<file path="src/rtl/mcpu_bus_target_pkg.sv">
// Shared definitions for the MCPU data-bus target: register addresses, STATUS bit positions
// and the address-decode selector.
package mcpu_bus_target_pkg;

   localparam int unsigned MCPU_BUS_ADDR_TXDATA = 32'h100;
   localparam int unsigned MCPU_BUS_ADDR_RXDATA = 32'h101;
   localparam int unsigned MCPU_BUS_ADDR_STATUS = 32'h102;
   localparam int unsigned MCPU_BUS_ADDR_CYCLES = 32'h103;

   localparam int STAT_TX_FULL     = 0;
   localparam int STAT_RX_AVAIL    = 1;
   localparam int STAT_TX_OVERFLOW = 2;
   localparam int STAT_RX_UNDERFLW = 3;
   localparam int STAT_TXCNT_LSB   = 8;
   localparam int STAT_RXCNT_LSB   = 12;

   typedef enum logic [2:0] {
      SEL_NONE,
      SEL_RAM,
      SEL_TXDATA,
      SEL_RXDATA,
      SEL_STATUS,
      SEL_CYCLES
   } reg_sel_e;

endpackage

</file>
<file path="src/rtl/mcpu_bus_target_byte_fifo.sv">
// Byte FIFO with occupancy count; head reads 0 when empty.
// A pop on a full FIFO frees the slot for a push on the same edge.
module mcpu_byte_fifo #(
   parameter int FIFO_DEPTH = 4,
   localparam int PW = $clog2(FIFO_DEPTH),
   localparam int CW = PW + 1
) (
   input  logic          clk,
   input  logic          reset_n,
   input  logic          push,
   input  logic [7:0]    push_data,
   input  logic          pop,
   output logic [7:0]    head,
   output logic [CW-1:0] count,
   output logic          full,
   output logic          empty
);

   logic [7:0]    r_mem [FIFO_DEPTH];
   logic [PW-1:0] r_wr_ptr;
   logic [PW-1:0] r_rd_ptr;
   logic [CW-1:0] r_count;
   logic          w_push;
   logic          w_pop;

   assign empty  = (r_count == '0);
   assign full   = (r_count == CW'(FIFO_DEPTH));
   assign count  = r_count;
   assign head   = empty ? 8'h00 : r_mem[r_rd_ptr];
   assign w_pop  = pop && !empty;
   assign w_push = push && (!full || w_pop);

   always_ff @(posedge clk or negedge reset_n) begin
      if (!reset_n) begin
         for (int i = 0; i < FIFO_DEPTH; i++) r_mem[i] <= 8'h00;
         r_wr_ptr <= '0;
         r_rd_ptr <= '0;
         r_count  <= '0;
      end else begin
         if (w_push) begin
            r_mem[r_wr_ptr] <= push_data;
            r_wr_ptr        <= r_wr_ptr + 1'b1;
         end
         if (w_pop) r_rd_ptr <= r_rd_ptr + 1'b1;
         case ({w_push, w_pop})
            2'b10:   r_count <= r_count + 1'b1;
            2'b01:   r_count <= r_count - 1'b1;
            default: r_count <= r_count;
         endcase
      end
   end

endmodule

</file>
<file path="src/rtl/mcpu_bus_target.sv">
// MCPU data-bus target: word RAM, TX/RX byte FIFOs and STATUS; combinational read, edge-committed side effects.
// Optional free-running cycle counter at CYCLES when MCPU_BUS_TARGET_CYCLES_EN is defined.
module mcpu_bus_target
   import mcpu_bus_target_pkg::*;
#(
   parameter int DATA_WIDTH = 32,
   parameter int RAM_WORDS  = 16,
   parameter int FIFO_DEPTH = 4
) (
   input  logic                  clk,
   input  logic                  reset_n,
   input  logic [DATA_WIDTH-1:0] addr,
   input  logic [DATA_WIDTH-1:0] wdata,
   output logic [DATA_WIDTH-1:0] rdata,
   input  logic                  re,
   input  logic                  we,
   output logic [7:0]            tx_data,
   output logic                  tx_valid,
   input  logic                  tx_ready,
   input  logic [7:0]            rx_data,
   input  logic                  rx_valid,
   output logic                  rx_ready
);

   localparam int AW = (RAM_WORDS > 1) ? $clog2(RAM_WORDS) : 1;
   localparam int CW = $clog2(FIFO_DEPTH) + 1;

   logic [DATA_WIDTH-1:0] r_ram [RAM_WORDS];
   logic                  r_tx_ovf;
   logic                  r_rx_unf;
   reg_sel_e              w_sel;
   logic [CW-1:0]         w_tx_count, w_rx_count;
   logic                  w_tx_full, w_tx_empty, w_rx_full, w_rx_empty;
   logic [7:0]            w_rx_head;
   logic                  w_tx_pop, w_tx_push_req, w_tx_drop;
   logic                  w_rx_push, w_rx_pop_req, w_rx_pop, w_rx_unf_set;
   logic [DATA_WIDTH-1:0] w_tx_cnt_ext, w_rx_cnt_ext, w_status;

   always_comb begin
      w_sel = SEL_NONE;
      if (addr < DATA_WIDTH'(RAM_WORDS))                       w_sel = SEL_RAM;
      else if (addr == DATA_WIDTH'(MCPU_BUS_ADDR_TXDATA))      w_sel = SEL_TXDATA;
      else if (addr == DATA_WIDTH'(MCPU_BUS_ADDR_RXDATA))      w_sel = SEL_RXDATA;
      else if (addr == DATA_WIDTH'(MCPU_BUS_ADDR_STATUS))      w_sel = SEL_STATUS;
      else if (addr == DATA_WIDTH'(MCPU_BUS_ADDR_CYCLES))      w_sel = SEL_CYCLES;
   end

   assign tx_valid      = !w_tx_empty;
   assign rx_ready      = !w_rx_full;
   assign w_tx_pop      = tx_valid && tx_ready;
   assign w_tx_push_req = we && (w_sel == SEL_TXDATA);
   assign w_tx_drop     = w_tx_push_req && w_tx_full && !w_tx_pop;
   assign w_rx_push     = rx_valid && rx_ready;
   assign w_rx_pop_req  = re && (w_sel == SEL_RXDATA);
   assign w_rx_pop      = w_rx_pop_req && !w_rx_empty;
   assign w_rx_unf_set  = w_rx_pop_req && w_rx_empty;

   mcpu_byte_fifo #(.FIFO_DEPTH(FIFO_DEPTH)) u_tx_fifo (
      .clk(clk), .reset_n(reset_n),
      .push(w_tx_push_req), .push_data(wdata[7:0]), .pop(w_tx_pop),
      .head(tx_data), .count(w_tx_count), .full(w_tx_full), .empty(w_tx_empty)
   );

   mcpu_byte_fifo #(.FIFO_DEPTH(FIFO_DEPTH)) u_rx_fifo (
      .clk(clk), .reset_n(reset_n),
      .push(w_rx_push), .push_data(rx_data), .pop(w_rx_pop),
      .head(w_rx_head), .count(w_rx_count), .full(w_rx_full), .empty(w_rx_empty)
   );

   always_ff @(posedge clk or negedge reset_n) begin
      if (!reset_n) begin
         for (int i = 0; i < RAM_WORDS; i++) r_ram[i] <= '0;
      end else if (we && (w_sel == SEL_RAM)) begin
         r_ram[addr[AW-1:0]] <= wdata;
      end
   end

   // A new error event on the same edge as a STATUS write keeps the bit set.
   always_ff @(posedge clk or negedge reset_n) begin
      if (!reset_n) begin
         r_tx_ovf <= 1'b0;
         r_rx_unf <= 1'b0;
      end else begin
         if (w_tx_drop)                         r_tx_ovf <= 1'b1;
         else if (we && (w_sel == SEL_STATUS))  r_tx_ovf <= 1'b0;
         if (w_rx_unf_set)                      r_rx_unf <= 1'b1;
         else if (we && (w_sel == SEL_STATUS))  r_rx_unf <= 1'b0;
      end
   end

`ifdef MCPU_BUS_TARGET_CYCLES_EN
   logic [DATA_WIDTH-1:0] r_cycles;

   always_ff @(posedge clk or negedge reset_n) begin
      if (!reset_n)                          r_cycles <= '0;
      else if (we && (w_sel == SEL_CYCLES))  r_cycles <= wdata;
      else                                   r_cycles <= r_cycles + 1'b1;
   end
`endif

   assign w_tx_cnt_ext = DATA_WIDTH'(w_tx_count);
   assign w_rx_cnt_ext = DATA_WIDTH'(w_rx_count);

   always_comb begin
      w_status                              = '0;
      w_status[STAT_TX_FULL]                = w_tx_full;
      w_status[STAT_RX_AVAIL]               = !w_rx_empty;
      w_status[STAT_TX_OVERFLOW]            = r_tx_ovf;
      w_status[STAT_RX_UNDERFLW]            = r_rx_unf;
      w_status[STAT_TXCNT_LSB +: 4]         = w_tx_cnt_ext[3:0];
      w_status[STAT_RXCNT_LSB +: 4]         = w_rx_cnt_ext[3:0];
   end

   always_comb begin
      rdata = '0;
      case (w_sel)
         SEL_RAM:    rdata = r_ram[addr[AW-1:0]];
         SEL_TXDATA: rdata = w_tx_cnt_ext;
         SEL_RXDATA: rdata = DATA_WIDTH'(w_rx_head);
         SEL_STATUS: rdata = w_status;
`ifdef MCPU_BUS_TARGET_CYCLES_EN
         SEL_CYCLES: rdata = r_cycles;
`endif
         default:    rdata = '0;
      endcase
   end

endmodule
</file>
<file path="config.mk">
export PLATFORM = asap7
export DESIGN_NAME = mcpu_bus_target
export DESIGN_NICKNAME = d
export VERILOG_FILES = /design/src/rtl/mcpu_bus_target_pkg.sv /design/src/rtl/mcpu_bus_target_byte_fifo.sv /design/src/rtl/mcpu_bus_target.sv
export SDC_FILE = /design/constraint.sdc
export NUM_CORES = 1
export LEC_CHECK = 0
export CAP_MARGIN = 20
export CELL_PAD_IN_SITES_DETAIL_PLACEMENT = 1
export CELL_PAD_IN_SITES_GLOBAL_PLACEMENT = 1
export CORE_MARGIN = 2
export CORE_UTILIZATION = 56
export CORNER = TC
export CTS_CLUSTER_DIAMETER = 15
export DETAILED_ROUTE_END_ITERATION = 16
export DONT_BUFFER_PORTS = 1
export PLACE_DENSITY = 0.86
export SLEW_MARGIN = 20
export SYNTH_ARGS = -nofsm -noshare
export SYNTH_HDL_FRONTEND = slang
export SYNTH_SLANG_ARGS = --single-unit
</file>
<file path="constraint.sdc">
# times in ps, capacitances in fF
create_clock -name clk -period 899 [get_ports clk]
set_clock_uncertainty 15 [all_clocks]
set_input_delay 44.95 -clock clk [delete_from_list [all_inputs] [get_ports clk]]
set_output_delay 44.95 -clock clk [all_outputs]
set_load 5 [all_outputs]
</file>
## Yosys cells after proc, flatten, opt, wreduce, memory -nomap -nowiden

Index checks and enable logic that the tools add are counted.

| operators by class | value |
|---|---|
| bitwise logic cells | 5 |
| mux-type cells | 31 |
| $add $sub $neg | 8 |
| equal/unequal tests | 14 |
| reduce and logical (&&, ||, !) cells | 30 |
| magnitude comparators | 9 |

Operator list:

| kind | count |
|---|---|
| 512-bit bitwise mux | 1 |
| 32-bit binary-select mux with 4-bit select | 1 |
| 32-bit demux with 4-bit select | 1 |
| 32-bit by 9-bit equality test with 1-bit output (second input constant) | 4 |
| 32-bit one-hot mux with 4 select lines | 1 |
| 32-bit 2-to-1 mux | 3 |
| 32-bit bitwise mux | 2 |
| 8-bit 2-to-1 mux | 8 |
| 8-bit binary-select mux with 2-bit select | 2 |
| 8-bit demux with 2-bit select | 2 |
| 32-bit by 5-bit less-than comparator with 1-bit output (second input constant) | 1 |
| 1-bit logical AND | 17 |
| 3-bit 2-to-1 mux | 5 |
| 3-bit >= comparator (second input constant) | 4 |
| 2-bit inverter with 3-bit output | 4 |
| 3-bit one-hot mux with 2 select lines | 2 |
| 3-bit equality test (second input constant) | 3 |
| 2-bit by 1-bit adder with 2-bit output (second input constant) | 4 |
| 2-bit nonzero test | 4 |
| 3-bit by 1-bit adder with 3-bit output (second input constant) | 2 |
| 3-bit by 2-bit equality test with 1-bit output (second input constant) | 2 |
| 3-bit logical NOT | 2 |
| 3-bit by 1-bit less-than comparator with 1-bit output (second input constant) | 2 |
| 3-bit by 1-bit subtractor with 3-bit output (second input constant) | 2 |
| 9 further kinds | 18 |

| word-level totals | value |
|---|---|
| input bits | 78 |
| register bits | 592 |

## Longest topological paths before layout

Gate-level depths: netlist (run 1).

| depth | value |
|---|---|
| depth in word-level cells | 14 |
| depth in mapped cells | 10 |
| gate-level depth less buffers | 6 |

## Hierarchy

From an unflattened synthesis (run 1), not the netlist that was laid out.

| second synthesis, totals | value |
|---|---|
| cells, all modules | 3631 |
| area, all modules | 492.775 µm² |

By module, submodules not included:

| module | cells each | instances | sequential area each (µm²) | area each (µm²) |
|---|---|---|---|---|
| mcpu_bus_target | 3203 | 1 | 194.847 | 430.256 |
| mcpu_byte_fifo | 214 | 2 | 14.784 | 31.260 |

## Worst setup path after synthesis (run 1)

No wires, ideal clock.

| timing path | value |
|---|---|
| kind | in2out |
| from | input port addr[4] |
| to | output port rdata[2] |
| stages on the path | 8 |
| data required time | 839.0 ps |
| setup slack | 526.2 ps |
| arrival | 312.8 ps |
| cell sequence | OR4x1 -> OR5x1 -> NOR3x1 -> BUFx3 -> AND2x2 -> BUFx2 -> AND3x1 -> AO21x1 |

| between the ends | value |
|---|---|
| longest elaborated chain between the ends | 8 |
| elaborated cells on any way between the ends | 15 |
| those cells by class | order compare: 1; eq/ne: 8; mux: 6 |

RTL lines:

| item | RTL line | source |
|---|---|---|
| start: declaration | mcpu_bus_target.sv:12 | `input logic [DATA_WIDTH-1:0] addr,` |
| parallel branches: the longest is 5 deep, another holds 32-bit by 5-bit less-than comparator with 1-bit output | - |  |
| 3-bit 2-to-1 mux (*) | mcpu_bus_target.sv:41 | `if (addr < DATA_WIDTH'(RAM_WORDS)) w_sel = SEL_RAM;` |
| 3-bit equality test, or another cell as far along | mcpu_bus_target.sv:116 | `case (w_sel)` |
| 32-bit one-hot mux with 4 select lines (*) | mcpu_bus_target.sv:116 |  |
| end: declaration | mcpu_bus_target.sv:14 | `output logic [DATA_WIDTH-1:0] rdata,` |

Every way passes the cells marked *.

## Final worst setup path (run 1)

| timing path | value |
|---|---|
| from | input port addr[0] |
| to | output port rdata[19] |

| between the ends | value |
|---|---|
| longest elaborated chain between the ends | 8 |
| elaborated cells on any way between the ends | 19 |
| those cells by class | order compare: 1; eq/ne: 8; mux: 9; bitwise: 1 |

RTL lines:

| item | RTL line |
|---|---|
| parallel branches: the longest is 7 deep, another holds 32-bit by 5-bit less-than comparator with 1-bit output | - |
| 32-bit one-hot mux with 4 select lines (*) | mcpu_bus_target.sv:116 |

Every way passes the cells marked *. The select of a mux whose other input is x is not followed.

==> results of run 1 <==
final timing paths:
kind / startpoint / end / slack (ps) / cells past startpoint
setup / recovery: addr[0] / rdata[19] / 313 / 6
hold / removal: wdata[10] / r_ram[266]$_DFFE_PN0P_ / 3 / 4
setup reg to reg: u_tx_fifo.count[0]$_DFFE_PN0P_ / u_tx_fifo.r_mem[9]$_DFFE_PN0P_ / 481 / 7
hold reg to reg: r_ram[183]$_DFFE_PN0P_ / r_ram[183]$_DFFE_PN0P_ / 54 / 2
max in group asynchronous: reset_n / r_ram[207]$_DFFE_PN0P_ / 661 / 7
min in group asynchronous: reset_n / u_tx_fifo.r_mem[20]$_DFFE_PN0P_ / 10 / 5
tightest hold or removal path, delay by kind of cell:
| kind | cells | cell delay (ps) |
|---|---|---|
| buffers and inverters | 3 | 57 |
| AO/OA/AOI/OAI | 1 | 25 |
sequential cells by signal, indices dropped and copies added (netlist names):
name / flops
u_tx_fifo.r_rd_ptr: 2
u_tx_fifo.r_mem: 32
u_rx_fifo.r_wr_ptr: 2
r_rx_unf: 1
r_tx_ovf: 1
u_rx_fifo.r_rd_ptr: 2
u_tx_fifo.r_wr_ptr: 2
u_rx_fifo.count: 3
u_rx_fifo.r_mem: 32
r_ram: 512
u_tx_fifo.count: 3
synth_stat cells, drive strengths merged:
master,instances
AND2,79
OR5,7
OA211,283
AND4,43
XNOR2,7
INV,309
BUF,300
TIEHI,1
OR4,7
AND5,1
NOR3,1
NAND2,453
AOI22,1
OAI21,3
AND3,92
OAI22,2
AO221,1
AO21,441
OA33,28
DFFASRHQN,592
OR2,3
OR3,87
NOR2,303
AOI221,1
AO32,14
AOI21,1
OA21,186
XOR2,2
routing by layer:
layer  wire (um)  GRT usage (%)  up-vias
M1             -              -    11420
M2          3892          31.31    19180
M3          6041          27.46     2879
M4          1772          3.227      208
M5           195          1.621        8
M6             7              0        0
M7             0              0        -
through the flow:
| step | util, % | total power [mW] |
|---|---|---|
| after global routing | 63.41 | 1.624 |
| after global placement | 58.96 | 0.9189 |
| after detailed placement | 59.14 | 0.9251 |
| after floorplan | - | 0.9067 |
| after CTS | 63.03 | 1.578 |
| final | 63.41 | 1.590 |
where the power goes:
group          switching, mW  total, mW  leakage [nW]  internal [mW]
clock network          0.284      0.622          23.1          0.338
registers             0.0305      0.687           113          0.656
logic                  0.157      0.281           267          0.124
logic make-up after synthesis:
kind of cell / Yosys count
other cells: 1
flops: 592
compound gates: 961
xor+xnor: 9
buf+inv: 609
simple gates: 1076
layout make-up:
class | count | area (um^2)
inverter | 309 | 13.53
timing repair buffer | 265 | 25.02
clock buffer | 54 | 14.33
multi-input combinational | 2046 | 194.2
tap | 261 | 7.611
tie | 592 | 25.89
clock inverter | 8 | 0.7582
fill | 5854 | 291.9
sequential | 592 | 224.4
what timing repair did:
item                                   in CTS  in global routing
hold buffers                              216                  0
setup buffers                               0                  0
endpoints found under the hold margin    1021                  0
==> impl_metrics.tcl, run 1 <==
set metrics [dict create \
    status "finished, violations left" \
    violations "max-slew violations" \
    synthAdderAreaFrac_pct 0 \
    worstMarginPinSlew_ps 325.7 \
    n_antenna_cell 0 \
    h-tree-depth 2 \
    synth_comb_area_leader "compound AO/OA/AOI/OAI gates" \
    nets 3919 \
    cpMaxStageDelayCell "OA211x2" \
    final_cell_area_um2 505.7 \
    synth_compound_area_share_pct 21.46 \
    grt_pass1_vias 31000 \
    crit_path_cell_trace "BUFx24 -> BUFx24 -> OA211x2 -> OR3x1 -> AND3x1 -> OA21x2" \
    ios 120 \
    cp_max_fo 144 \
    wl_um 11910 \
    cts_tree "done" \
    tns_ps 0 \
    start_util_pct 57.00 \
    fp.dieH_um 32.49 \
    cap_violations 0 \
    synthTopCellsByArea "DFFASRHQNx1 (49%), NAND2x1 (8.7%), AO21x1 (8.5%)" \
    final_antenna_net_count 0 \
    yosys.area_share.simple_pct 20.94 \
    setup_viol 0 \
    dp_hpwl_um 6750 \
    globalRouteOverflowTotal 0 \
    p_leak_nw 403.2 \
    ys_warn_count 1 \
    min_path_type "input pin to register" \
    cpMostUsedCell "BUFx24" \
    vias 33700 \
    core_area_um2 797.6 \
    criticalPathCategory "input pin to primary output" \
    synth_top_area_share_pct 49.36 \
    worst_slack_ps 312.6 \
    yosysUniqueCellTypes 31 \
    io_buffers 0 \
    stdcell_count 4127 \
    cts_made_buffers 35 \
    vdd_drop_max_v 0.001477 \
    synth_xor_area_share_pct 0.3175 \
    vias_per_cell 8.165 \
    worstSetupStartpointType "input pin" \
    dr.first_iter.drc_count 1104 \
    worst_path_largest_cell_delay_ps 88 \
    drive_gt1_share_pct 23.72 \
    hold_slack_ps 2.712 \
    finalHoldViolations 0 \
    drc_errors 0 \
    wire_per_inst_um 2.886 \
    layout_common_cells "DFFASRHQNx1 (592), TIEHIx1 (592), NAND2x1 (453)" \
    max-slew-margin-rel_pct -1.797 \
    endpoint_kind "primary output" \
    clkSinkCount 592 \
    fmax_mhz 1705 \
    fp-row-count 104 \
    fin_crit_ps 586.4 \
    area_growth_syn_to_layout_pct 11.24 \
    clk_pin_slew_worst_paths_ps 20 \
    post-place-ws_ps 284.0 \
    clock_latency_ps 97 \
    gp_congestion 0.5655 \
    synthCells 3248 \
    grt_usage_pct 13.05 \
    drt-pass1-iter-count 4 \
    critPathArrivalTime_ps 526 \
    grt_first_pass_wirelength_um 17970 \
    synth_area_per_cell_um2 0.1400 \
    period_share_pct 65.23 \
    dieWidth_um 32.49 \
    worstPathRequired_ps 839 \
    dp_cells 3839 \
    synth_top_area_cell "DFFASRHQNx1" \
    slew_violations 14 \
    postPlaceCellArea_um2 471.7 \
    clockBufferDepth 3 \
    grt_max_degree 227 \
    yosysSeqAreaShare_pct 49.36 \
    ys_ff_latch 592 \
    root_buffer "BUFx8" \
    p_per_area_nw_per_um2 3143 \
    dieArea_um2 1056 \
    rsz0062_at_grt "no" \
    crit_buf_inv 2 \
    path_delay_family "buffers and inverters" \
    netlist_area_um2 454.6 \
]
Note: power is estimated with default switching activity, not from simulation.
==> inputs of run 2 (changes only) <==
--- a/config.mk
+++ b/config.mk
@@ -9,12 +9,12 @@
 export CELL_PAD_IN_SITES_DETAIL_PLACEMENT = 1
 export CELL_PAD_IN_SITES_GLOBAL_PLACEMENT = 1
 export CORE_MARGIN = 2
-export CORE_UTILIZATION = 56
+export CORE_UTILIZATION = 52
 export CORNER = TC
 export CTS_CLUSTER_DIAMETER = 15
 export DETAILED_ROUTE_END_ITERATION = 16
 export DONT_BUFFER_PORTS = 1
-export PLACE_DENSITY = 0.86
+export PLACE_DENSITY = 0.81
 export SLEW_MARGIN = 20
 export SYNTH_ARGS = -nofsm -noshare
 export SYNTH_HDL_FRONTEND = slang
==> constraint.sdc (replaced) <==
# times in ps, capacitances in fF
create_clock -name clk -period 580 [get_ports clk]
set_clock_uncertainty 15 [all_clocks]
set_input_delay 29 -clock clk [delete_from_list [all_inputs] [get_ports clk]]
set_output_delay 29 -clock clk [all_outputs]
set_load 5 [all_outputs]
==> impl_metrics.tcl, run 2 (same netlist as run 1, synthesis figures left out) <==
set metrics [dict create \
    endpoint_kind "primary output" \
    dieWidth_um 33.57 \
    root_buffer "BUFx8" \
    setup_viol 0 \
    worstPathRequired_ps 536 \
    cpMaxStageDelayCell "OA211x2" \
    dr_wl_m3_um 6061 \
    dieArea_um2 1127 \
    max-slew-margin-rel_pct 15.24 \
    largest_reg_flops 512 \
    criticalPathCategory "input pin to primary output" \
    p_leak_nw 404.5 \
    gp_congestion 0.5667 \
    cap_violations 0 \
    worstMarginPinSlew_ps 271.2 \
    multiInputGateArea_um2 194.2 \
    n_antenna_cell 0 \
    grt_max_degree 283 \
    crit_buf_inv 3 \
    tns_ps 0 \
    period_share_pct 89.79 \
    ios 120 \
    r2r-start "u_tx_fifo.count[0]$_DFFE_PN0P_" \
    drt-pass1-iter-count 4 \
    drive_gt1_share_pct 25.08 \
    cp_max_fo 120 \
    dp_hpwl_um 6886 \
    fill_cells 6110 \
    io_buffers 0 \
    r2r_slack_ps 160 \
    cpMostUsedCell "BUFx24" \
    fp-row-count 108 \
    finalHoldViolations 0 \
    worstSetupPathDepth 6 \
    p_per_area_nw_per_um2 4765 \
    reg.largest.list "r_ram (512), u_rx_fifo.r_mem (32), u_tx_fifo.r_mem (32)" \
    crit_path_cell_trace "BUFx24 -> BUFx24 -> BUFx24 -> OA211x2 -> OA33x2 -> AO32x1" \
    final_antenna_net_count 0 \
    clock_latency_ps 94 \
    grt_pass1_vias 31100 \
    critPathArrivalTime_ps 477 \
    vias_per_cell 8.053 \
    status "finished clean" \
    vias 33880 \
    slew_violations 0 \
    timing.rr.end "u_tx_fifo.r_mem[18]$_DFFE_PN0P_" \
    core_area_um2 859.8 \
    nets 3990 \
    fp.dieH_um 33.57 \
    crit_end "rdata[12]" \
    rsz0062_at_grt "no" \
    wire_per_inst_um 2.899 \
    wl_m4_um 1789 \
    layout_common_cells "DFFASRHQNx1 (592), TIEHIx1 (592), NAND2x1 (453)" \
    fmax_mhz 1920 \
    min_path_type "input pin to async pin" \
    worstSetupStartpointType "input pin" \
    grt_usage_pct 12.66 \
    path_delay_family "compound AO/OA/AOI/OAI gates" \
    utilization_pct 59.28 \
    vdd_drop_max_v 0.003036 \
    worst_path_largest_cell_delay_ps 76 \
    cts_tree "done" \
    area_growth_syn_to_layout_pct 12.11 \
    clkSinkCount 592 \
    drc_errors 0 \
    h-tree-depth 2 \
    critical_path.startpoint "addr[0]" \
    cts_made_buffers 34 \
    clockBufferDepth 3 \
    wl_um 12200 \
    drt-m2-wl_um 4115 \
    dr.first_iter.drc_count 1162 \
    fin_crit_ps 520.8 \
    grt_first_pass_wirelength_um 18230 \
    power_mw 2.428 \
    clk_pin_slew_worst_paths_ps 19 \
    reg2regPathDepth 7 \
    globalRouteOverflowTotal 0 \
    top_register "r_ram" \
    regArea_um2 224.4 \
    start_util_pct 52.88 \
]
run 2: power by group:
part	internal, mW	switching, mW	leakage, nW
logic	0.202	0.245	271
registers	1.02	0.0458	113
clock network	0.485	0.433	21.4
total	1.70	0.723	405
run 2: worst min-delay path by stage:
stage | from | endpoint | slack (ps) | cells after the start
CTS | wdata[0] | r_ram[416]$_DFFE_PN0P_ | 0.6 | 5
global placement | reset_n | u_tx_fifo.r_mem[23]$_DFFE_PN0P_ | -1 | 0
global route | wdata[11] | r_ram[75]$_DFFE_PN0P_ | 2 | 5
finish | reset_n | u_tx_fifo.r_mem[20]$_DFFE_PN0P_ | 5 | 6
floorplan | reset_n | r_ram[0]$_DFFE_PN0P_ | -7 | 0
detailed placement | reset_n | u_tx_fifo.r_mem[23]$_DFFE_PN0P_ | -2 | 0
run 2: layer usage:
layer	vias up	part of all wire [%]	global-route usage, %
M4	189	15	2.946
M5	2	1.9	1.612
M7	-	0	0
M6	0	0.016	0
M2	19540	34	30.68
M3	2594	50	26.49
M1	11560	-	-
run 2: final cells by class:
cell class,instances,share of cell area [%]
Sequential cell,592,44.03
Multi-Input combinational cell,2046,38.10
Timing Repair Buffer,337,5.822
Tie cell,592,5.081
Inverter,309,2.658
Clock buffer,51,2.618
Tap cell,271,1.551
Clock inverter,9,0.1430
run 2: timing repair:
action                     CTS  global route
setup buffers                0             0
hold buffers               281             0
hold endpoints to repair  1164             0
run 2: worst register-to-register path: cells and delay by family (launching register included):
family,cells,stage delay (ps)
and+or+nand+nor,4,200
DFF,1,90
buffers and inverters,2,74
AOI/OAI and AO/OA,1,26
run 2: stage by stage:
| stage | std cells | area (um^2) | hold slack [ps] | setup WS (ps) |
|---|---|---|---|---|
| after floorplan | 3839 | 480.5 | -7.163 | 237.2 |
| after global placement | 3858 | 472.0 | -1.184 | 143.3 |
| after detailed placement | 3860 | 472.3 | -1.930 | 139.4 |
| after CTS | 4201 | 507.0 | 0.5951 | 109.5 |
| after global routing | 4207 | 509.7 | 2.430 | 89.47 |
| final | 4207 | 509.7 | 4.988 | 59.22 |
==> inputs of run 3 (changes only) <==
--- a/config.mk
+++ b/config.mk
@@ -6,15 +6,14 @@
 export NUM_CORES = 1
 export LEC_CHECK = 0
 export CAP_MARGIN = 20
-export CELL_PAD_IN_SITES_DETAIL_PLACEMENT = 1
-export CELL_PAD_IN_SITES_GLOBAL_PLACEMENT = 1
 export CORE_MARGIN = 2
-export CORE_UTILIZATION = 52
+export CORE_UTILIZATION = 61
 export CORNER = TC
 export CTS_CLUSTER_DIAMETER = 15
 export DETAILED_ROUTE_END_ITERATION = 16
 export DONT_BUFFER_PORTS = 1
-export PLACE_DENSITY = 0.81
+export MAX_ROUTING_LAYER = M5
+export PLACE_DENSITY = 0.78
 export SLEW_MARGIN = 20
 export SYNTH_ARGS = -nofsm -noshare
 export SYNTH_HDL_FRONTEND = slang
==> impl_metrics.tcl, run 3 (same netlist as run 1, synthesis figures left out) <==
set metrics [dict create \
    clk_pin_slew_worst_paths_ps 17 \
    fin_crit_ps 538.8 \
    layout_common_cells "DFFASRHQNx1 (592), TIEHIx1 (592), NAND2x1 (453)" \
    globalRouteOverflowTotal 0 \
    finalHoldViolations 0 \
    reg2regPathDepth 6 \
    grt_pass1_vias 29190 \
    vias_per_cell 7.963 \
    top_register "r_ram" \
    cts_tree "done" \
    status "finished clean" \
    timing.rr.end "u_tx_fifo.r_mem[16]$_DFFE_PN0P_" \
    crit_path_cell_trace "BUFx24 -> BUFx24 -> BUFx24 -> BUFx24 -> OA211x2 -> OR3x1 -> AND3x1 -> OA21x2" \
    wire_per_inst_um 2.675 \
    h-tree-depth 2 \
    grt_max_degree 195 \
    endpoint_kind "primary output" \
    postPlaceCellArea_um2 473.7 \
    p_leak_nw 405.7 \
    clkPwrFrac_pct 37.3 \
    cap_violations 0 \
    gp_congestion 0.6516 \
    critPathArrivalTime_ps 495 \
    hold_start "wdata[31]" \
    largest_reg_flops 512 \
    min_path_type "input pin to register" \
    dr.first_iter.drc_count 1150 \
    drt-pass1-iter-count 5 \
    worstPathRequired_ps 536 \
    dieWidth_um 31.30 \
    max-slew-margin-rel_pct 3.849 \
    clockBufferDepth 3 \
    hold_path_end "r_ram[223]$_DFFE_PN0P_" \
    area_growth_syn_to_layout_pct 12.16 \
    criticalPathCategory "input pin to primary output" \
    cts_setup_buffers 0 \
    drive_gt1_share_pct 24.98 \
    cp_max_fo 113 \
    ios 120 \
    min_path_cells 5 \
    worstSetupStartpointType "input pin" \
    worstMarginPinSlew_ps 307.7 \
    seqPwrFrac_pct 44.3 \
    fmax_mhz 1856 \
    dp_hpwl_um 6469 \
    ctsHoldBuffers 268 \
    fp.dieH_um 31.30 \
    cpMostUsedCell "BUFx24" \
    grt_first_pass_wirelength_um 16770 \
    r2r-start "u_tx_fifo.count[0]$_DFFE_PN0P_" \
    nets 3985 \
    root_buffer "BUFx8" \
    final_cell_area_um2 509.9 \
    vdd_drop_max_v 0.006123 \
    reg.largest.list "r_ram (512), u_rx_fifo.r_mem (32), u_tx_fifo.r_mem (32)" \
    multiInputGateArea_um2 194.2 \
    worst_path_largest_cell_delay_ps 78 \
    fill_cells 3673 \
    regArea_um2 224.4 \
    p_per_area_nw_per_um2 4679 \
    comb_power_share_pct 18.4 \
    tns_ps 0 \
    slew_violations 0 \
    dieArea_um2 979.6 \
    drc_errors 0 \
    r2r_slack_ps 164 \
    start_util_pct 61.87 \
    vias 33300 \
    clock_latency_ps 94 \
    wl_um 11190 \
    p_sw_uw 708.3 \
    grt_usage_pct 17.46 \
    p_int_mw 1.677 \
    final_antenna_net_count 0 \
    cpMaxStageDelayCell "OA211x2" \
    rsz0062_at_grt "no" \
    n_antenna_cell 0 \
    period_share_pct 92.89 \
    core_area_um2 734.8 \
    io_buffers 0 \
    setup_viol 0 \
    clkSinkCount 592 \
    fp-row-count 100 \
    p_sw_share_pct 29.69 \
    cts_made_buffers 34 \
]
[run 3: how the worst max path moves through the flow]
stage	from	to	slack [ps]	cells after the start
after floorplan	addr[24]	u_tx_fifo.r_mem[13]$_DFFE_PN0P_	237	8
after CTS	u_rx_fifo.r_rd_ptr[0]$_DFFE_PN0P_	rdata[5]	114	5
after global routing	addr[0]	rdata[0]	26	8
after global placement	addr[0]	u_tx_fifo.r_mem[23]$_DFFE_PN0P_	124	7
after detailed placement	addr[0]	u_tx_fifo.r_mem[1]$_DFFE_PN0P_	129	8
final	addr[0]	rdata[19]	41	8
[run 3: cell type report]
cell class / count / area share (%)
flip-flops and latches: 592 / 44.01
clock buffers: 49 / 2.476
repair buffers: 332 / 6.042
tie cells: 592 / 5.078
inverters: 309 / 2.654
multi-input cells: 2046 / 38.08
clock inverters: 11 / 0.2230
well taps: 251 / 1.435
[run 3: stage by stage]
| stage | power, mW | setup slack [ps] | hold WS (ps) | utilization [%] | instances |
|---|---|---|---|---|---|
| after global placement | 1.426 | 123.9 | -3.364 | 64.16 | 3841 |
| after CTS | 2.375 | 114.1 | 0.1145 | 69.02 | 4174 |
| after detailed placement | 1.435 | 129.3 | -3.584 | 64.46 | 3846 |
| final | 2.386 | 41.23 | 4.329 | 69.39 | 4182 |
| after global routing | 2.442 | 26.45 | 0.05096 | 69.39 | 4182 |
| after floorplan | 1.405 | 237.2 | -7.163 | - | 3839 |
[run 3: power groups by stage]
stage               Combinational (mW)  Sequential [mW]  Clock, mW
floorplan                        0.333             1.07          0
global placement                 0.345             1.08          0
detailed placement               0.354             1.08          0
CTS                              0.427             1.06      0.890
global route                     0.459             1.06      0.925
finish                           0.439             1.06      0.890
[run 3: layer usage]
layer	wire length (um)	GRT usage, %	share of wire [%]
M2	3444	32.68	31
M3	5398	26.74	48
M4	2089	4.434	19
M5	255	2.008	2.3
M6	0	-	0
M7	0	-	0
[run 3: worst max-delay path, delay by kind of cell]
kind / cells / cell delay, ps
AND/OR/NAND/NOR: 2 / 52
buffers and inverters: 4 / 168
AO/OA/AOI/OAI: 2 / 112
